[config.mk]
export PLATFORM = ihp-sg13g2
export DESIGN_NAME = uart_tx_ctrl
export DESIGN_NICKNAME = d
export VERILOG_FILES = /design/src/rtl/uart_pkg.sv /design/src/rtl/uart_baud_gen.sv /design/src/rtl/uart_tx_ctrl.sv
export SDC_FILE = /design/constraint.sdc
export NUM_CORES = 1
export LEC_CHECK = 0
export ABC_AREA = 0
export BUFFER_PORTS_ARGS = -buffer_cell sg13g2_buf_2
export CELL_PAD_IN_SITES_DETAIL_PLACEMENT = 0
export CELL_PAD_IN_SITES_GLOBAL_PLACEMENT = 1
export CORE_MARGIN = 20
export CORE_UTILIZATION = 33
export CTS_CLUSTER_DIAMETER = 60
export DETAILED_ROUTE_END_ITERATION = 8
export HOLD_SLACK_MARGIN = 0.1
export PLACE_DENSITY_LB_ADDON = 0.1
export SYNTH_ARGS = -nofsm -noshare
export SYNTH_HDL_FRONTEND = slang
export SYNTH_SLANG_ARGS = --single-unit
[constraint.sdc]
create_clock -name clk -period 1.7 [get_ports clk]
set_input_delay 0.34 -clock clk [delete_from_list [all_inputs] [get_ports clk]]
set_output_delay 0.34 -clock clk [all_outputs]
set_load 0.02 [all_outputs]
[src/rtl/uart_pkg.sv]
// Shared UART definitions: transmitter FSM encodings and line levels.
// Used by the transmitter today and by the receiver later.
package uart_pkg;

    typedef logic [2:0] tx_state_t;

    localparam tx_state_t ST_IDLE   = 3'd0;
    localparam tx_state_t ST_START  = 3'd1;
    localparam tx_state_t ST_DATA   = 3'd2;
    localparam tx_state_t ST_PARITY = 3'd3;
    localparam tx_state_t ST_STOP   = 3'd4;

    localparam logic UART_IDLE_LVL  = 1'b1;
    localparam logic UART_START_LVL = 1'b0;

endpackage

[src/rtl/uart_baud_gen.sv]
// Baud tick counter: counts 0..CLKS_PER_BIT-1 while enabled, bit_end_o on the last count.
// Latency: bit_end_o is decoded from the registered count, no input-to-output path.
// Backpressure: none; held at zero while disabled or cleared.
module uart_baud_gen #(
    parameter int CLKS_PER_BIT = 10416
) (
    input  logic clk,
    input  logic rst,
    input  logic clear_i,
    input  logic en_i,
    output logic bit_end_o
);

    localparam int CNT_W = $clog2(CLKS_PER_BIT);

    logic [CNT_W-1:0] count_q;
    logic [CNT_W-1:0] count_d;

    assign bit_end_o = (count_q == CNT_W'(CLKS_PER_BIT - 1));

    always_comb begin
        count_d = count_q + CNT_W'(1);
        if (clear_i || !en_i || bit_end_o) begin
            count_d = '0;
        end
    end

    always_ff @(posedge clk or posedge rst) begin
        if (rst) begin
            count_q <= '0;
        end else begin
            count_q <= count_d;
        end
    end

endmodule

[src/rtl/uart_tx_ctrl.sv]
// RS232 transmitter: start, DATA_W bits LSB first, optional parity (UART_TX_PARITY_EN), STOP_BITS stops.
// Latency: tx_o leaves idle on the edge that accepts the word; tx_o is a flop.
// Backpressure: tx_ready_o only in IDLE; requests while busy are dropped, not queued.
module uart_tx_ctrl
    import uart_pkg::*;
#(
    parameter int DATA_W       = 8,
    parameter int CLKS_PER_BIT = 10416,
    parameter int STOP_BITS    = 1
) (
    input  logic              clk,
    input  logic              rst,
    input  logic [DATA_W-1:0] tx_data_i,
    input  logic              tx_valid_i,
    output logic              tx_ready_o,
    input  logic              parity_en_i,
    input  logic              parity_odd_i,
    output logic              tx_o,
    output logic              busy_o,
    output logic [2:0]        tx_state_o
);

    localparam int BIT_W = $clog2(DATA_W + 1);

    tx_state_t         state_q, state_d;
    logic [DATA_W-1:0] shift_q, shift_d;
    logic [BIT_W-1:0]  bit_cnt_q, bit_cnt_d;
    logic              tx_q, tx_d;
    logic              accept;
    logic              bit_end;

`ifdef UART_TX_PARITY_EN
    logic par_en_q, par_en_d;
    logic par_bit_q, par_bit_d;
`else
    logic unused_parity_cfg;
    assign unused_parity_cfg = parity_en_i ^ parity_odd_i;
`endif

    assign tx_ready_o = (state_q == ST_IDLE);
    assign busy_o     = (state_q == ST_START) || (state_q == ST_DATA) ||
                        (state_q == ST_PARITY) || (state_q == ST_STOP);
    assign tx_state_o = state_q;
    assign tx_o       = tx_q;
    assign accept     = tx_valid_i && tx_ready_o;

    uart_baud_gen #(
        .CLKS_PER_BIT (CLKS_PER_BIT)
    ) u_baud (
        .clk       (clk),
        .rst       (rst),
        .clear_i   (accept),
        .en_i      (busy_o),
        .bit_end_o (bit_end)
    );

    always_comb begin
        state_d   = state_q;
        shift_d   = shift_q;
        bit_cnt_d = bit_cnt_q;
`ifdef UART_TX_PARITY_EN
        par_en_d  = par_en_q;
        par_bit_d = par_bit_q;
`endif
        case (state_q)
            ST_IDLE: begin
                if (accept) begin
                    shift_d   = tx_data_i;
`ifdef UART_TX_PARITY_EN
                    // Parity is fixed at accept because the shifter destroys the word.
                    par_en_d  = parity_en_i;
                    par_bit_d = (^tx_data_i) ^ parity_odd_i;
`endif
                    state_d   = ST_START;
                end
            end
            ST_START: begin
                if (bit_end) begin
                    state_d = ST_DATA;
                end
            end
            ST_DATA: begin
                if (bit_end) begin
                    shift_d   = shift_q >> 1;
                    bit_cnt_d = bit_cnt_q + BIT_W'(1);
                    if (bit_cnt_q == BIT_W'(DATA_W - 1)) begin
`ifdef UART_TX_PARITY_EN
                        state_d = par_en_q ? ST_PARITY : ST_STOP;
`else
                        state_d = ST_STOP;
`endif
                    end
                end
            end
`ifdef UART_TX_PARITY_EN
            ST_PARITY: begin
                if (bit_end) begin
                    state_d = ST_STOP;
                end
            end
`endif
            ST_STOP: begin
                if (bit_end) begin
                    if (bit_cnt_q == BIT_W'(STOP_BITS - 1)) begin
                        state_d = ST_IDLE;
                    end else begin
                        bit_cnt_d = bit_cnt_q + BIT_W'(1);
                    end
                end
            end
            default: state_d = ST_IDLE;
        endcase

        if (state_d != state_q) begin
            bit_cnt_d = '0;
        end
    end

    // Line level is decoded from the next state so the pin flop tracks the FSM cycle-exactly.
    always_comb begin
        case (state_d)
            ST_START: tx_d = UART_START_LVL;
            ST_DATA:  tx_d = shift_d[0];
`ifdef UART_TX_PARITY_EN
            ST_PARITY: tx_d = par_bit_d;
`endif
            default:  tx_d = UART_IDLE_LVL;
        endcase
    end

    always_ff @(posedge clk or posedge rst) begin
        if (rst) begin
            state_q   <= ST_IDLE;
            shift_q   <= '0;
            bit_cnt_q <= '0;
            tx_q      <= UART_IDLE_LVL;
`ifdef UART_TX_PARITY_EN
            par_en_q  <= 1'b0;
            par_bit_q <= 1'b0;
`endif
        end else begin
            state_q   <= state_d;
            shift_q   <= shift_d;
            bit_cnt_q <= bit_cnt_d;
            tx_q      <= tx_d;
`ifdef UART_TX_PARITY_EN
            par_en_q  <= par_en_d;
            par_bit_q <= par_bit_d;
`endif
        end
    end

endmodule
==> impl_metrics.toml <==
[clocking]
cts-root-buf = "buf_4"
postCtsSetupBuffers = 0
clk_pin_slew_ps = 40
clock-sinks = 30
cts_buffers = 9
cts_hold_buf = 0
cts_tree = "built"
clock_latency_ps = 220
htreeDepth = 3
post_cts_resized = 0
cts_buffer_depth = 2

[setup_path]
crit_fanout = 8
cp.required_ps = 1790
path_buf_inv = 0
critical_path.cell_chain = "and4_2 -> and4_1 -> and3_1 -> a221oi_1 -> nand4_1 -> nand3_1"
cp_slowest_cell = "and3_1"
rr_endpoint = "bit_cnt_q[3]"
critPathKind = "reg -> reg"
crit_path_end_kind = "register"
cp_slowest_stage_delay_ps = 240
reg2reg_slack_ps = 250
startpoint_type = "register"
worstPathArrival_ps = 1540
endpoint = "bit_cnt_q[3]"
rr_worst_depth = 6
cpLargestDelayFamily = "simple AND/OR/NAND/NOR gates"
rr_startpoint = "u_baud.count_q[0]"
path_depth = 6
startpoint = "u_baud.count_q[0]"

[timing]
period_needed_ps = 1450
worst_slew_pin_slew_ps = 358
finalClockSkew_ps = 6.69
setup_violations = 0
hold_violations = 0
rsz0062_at_grt = "no"
post-route-period-util = 0.854
drv_fanout = 0
fin_tns_setup_ps = 0
clock.fmax_mhz = 689
slew_violations = 0
slew_headroom = 0.857

[min_path]
hold_class = "in -> reg"

[drt]
ant_nets = 0
viasPerCell = 5.96
wl_metal3_um = 2130
first_pass_iters = 4
vias = 1187
routed.top_layer = "Metal4"
routedLengthmetal2_um = 2530
drc = 0
routed_wire_length_per_instance_um = 23.5
wl_um = 4670
wl_metal4_um = 7
drt_iter0_markers = 31

[layout]
fill_cells = 515
regArea_um2 = 1470
antenna_cells = 0
fin_util = 0.387
drive_gt1_frac = 0.146
area_growth_pct = 10.7
fin_nets = 212
multiInputGateArea_um2 = 1190

[pwr]
p_int_uw = 1360
power_uw = 1660
peakVddDrop_mv = 3.08
pwr-share-clk = 0.223
seqPwrFrac = 0.696
comb_power_share = 0.081
p_switching_uw = 295
p_leak_uw = 0.313
p_per_area_nw_per_um2 = 540
swShare = 0.178

[global_route]
grt_first_pass_wirelength_um = 7670
grt_pass1_vias = 1273
grt_start_max_net_pins = 9
antenna_found_initial = 0
grtUsageTotal = 0.0405
overflow = 0

[floorplanning]
start_util = 0.350
fp.dieW_um = 132
pin_count = 19
core.rowCount = 23
tapCellCount = 0
die_area_um2 = 17300
coreArea_um2 = 7930
die_h_um = 132

[placement]
numPortBuffers = 16
gp_congestion = 0.480
place_hpwl_um = 3520

[status]
status = "completed"

[run]
maxCapViolCount = 0

[logic_synthesis]
seq_area_frac_synth = 0.530
synth_cell_types = 27
syn_inst = 168
synth_seq_cells = 30
syn-mean-instance-area_um2 = 16.5
yosys_warnings = 1
syn-num-nets = 181
synth.cell_area_um2 = 2770
how the worst min path moves through the flow:
stage	from	endpoint	depth (start not counted)	slack (ps)
after floorplan	shift_q[1]	shift_q[1]	2	270
after global placement	shift_q[1]	shift_q[1]	2	280
after detailed placement	shift_q[2]	shift_q[2]	2	280
after CTS	tx_data_i[7]	shift_q[7]	3	280
after global routing	tx_data_i[7]	shift_q[7]	3	270
final	tx_data_i[7]	shift_q[7]	3	280
power by group through the flow:
stage	clock network [uW]	logic [uW]	registers [uW]
floorplan	0	100	1150
global placement	0	134	1160
detailed placement	0	138	1160
CTS	381	139	1150
global route	411	159	1160
finish	369	135	1150
cell usage after synthesis (all sizes together):
cell	n	share of area
xor2	8	0.042
dfrbpq	30	0.53
a21oi	4	0.013
buf	4	0.018
nor4	2	0.0078
a21o	2	0.0092
and4	4	0.022
nand3	8	0.026
or2	1	0.0033
nand2b	7	0.023
xnor2	5	0.026
nor3	4	0.013
nor2b	4	0.013
nor2	17	0.046
o21ai	5	0.016
nand2	28	0.073
mux2	1	0.0065
nand4	3	0.012
and2	6	0.020
and3	1	0.0046
a221oi	1	0.0052
nand3b	2	0.0092
a22oi	10	0.039
inv	11	0.022
layer usage:
layer	up-vias	track usage
Metal4	0	0
Metal3	2	0.0660
Metal2	533	0.100
Metal1	652	-
Metal5	-	0
placed cells by master, fill, tap and decap left out:
cell type and instances:
a21o_1 2, a21oi_1 4, a221oi_1 1, a22oi_1 10, and2_1 6, and3_1 1, and4_1 2, and4_2 2
buf_1 7, buf_2 17, buf_4 9, dfrbpq_1 30, inv_1 13, mux2_1 1, nand2_1 28, nand2b_1 7
nand3_1 8, nand3b_1 2, nand4_1 3, nor2_1 16, nor2_2 1, nor2b_1 4, nor3_1 4, nor4_1 2
o21ai_1 5, or2_1 1, xnor2_1 5, xor2_1 8
sequential cells by signal, summed over array words and instances (netlist names):
register / count
tx_o: 1
tx_state_o: 3
u_baud.count_q: 14
shift_q: 8
bit_cnt_q: 4
worst min-delay path, cell delays in order:
cell and delay [ps]:
buf_2 60, nand2_1 30, o21ai_1 40
area by class of cell:
class,instances,share of cell area
Sequential cell,30,0.479
Multi-Input combinational cell,123,0.389
Timing Repair Buffer,24,0.0668
Clock buffer,9,0.0426
Inverter,11,0.0195
Clock inverter,2,0.00355
cells by family (layout without fill, tap and decap cells):
family | Yosys count | in the layout | share of synthesized area
compound gates | 22 | 22 | 0.0829
xor+xnor | 13 | 13 | 0.0680
flops | 30 | 30 | 0.530
buf+inv | 15 | 46 | 0.0399
mux | 1 | 1 | 0.00654
simple gates | 87 | 87 | 0.273
stage by stage:
| step | cell area, um^2 | worst slack (ps) | hold WS, ps | instances |
|---|---|---|---|---|
| floorplan | 2770 | 480 | 267 | 168 |
| global placement | 2930 | 265 | 279 | 188 |
| detailed placement | 2930 | 241 | 283 | 188 |
| CTS | 3070 | 227 | 276 | 199 |
| global route | 3070 | 118 | 266 | 199 |
| finish | 3070 | 248 | 282 | 199 |
(Power assumes the default switching activity.)
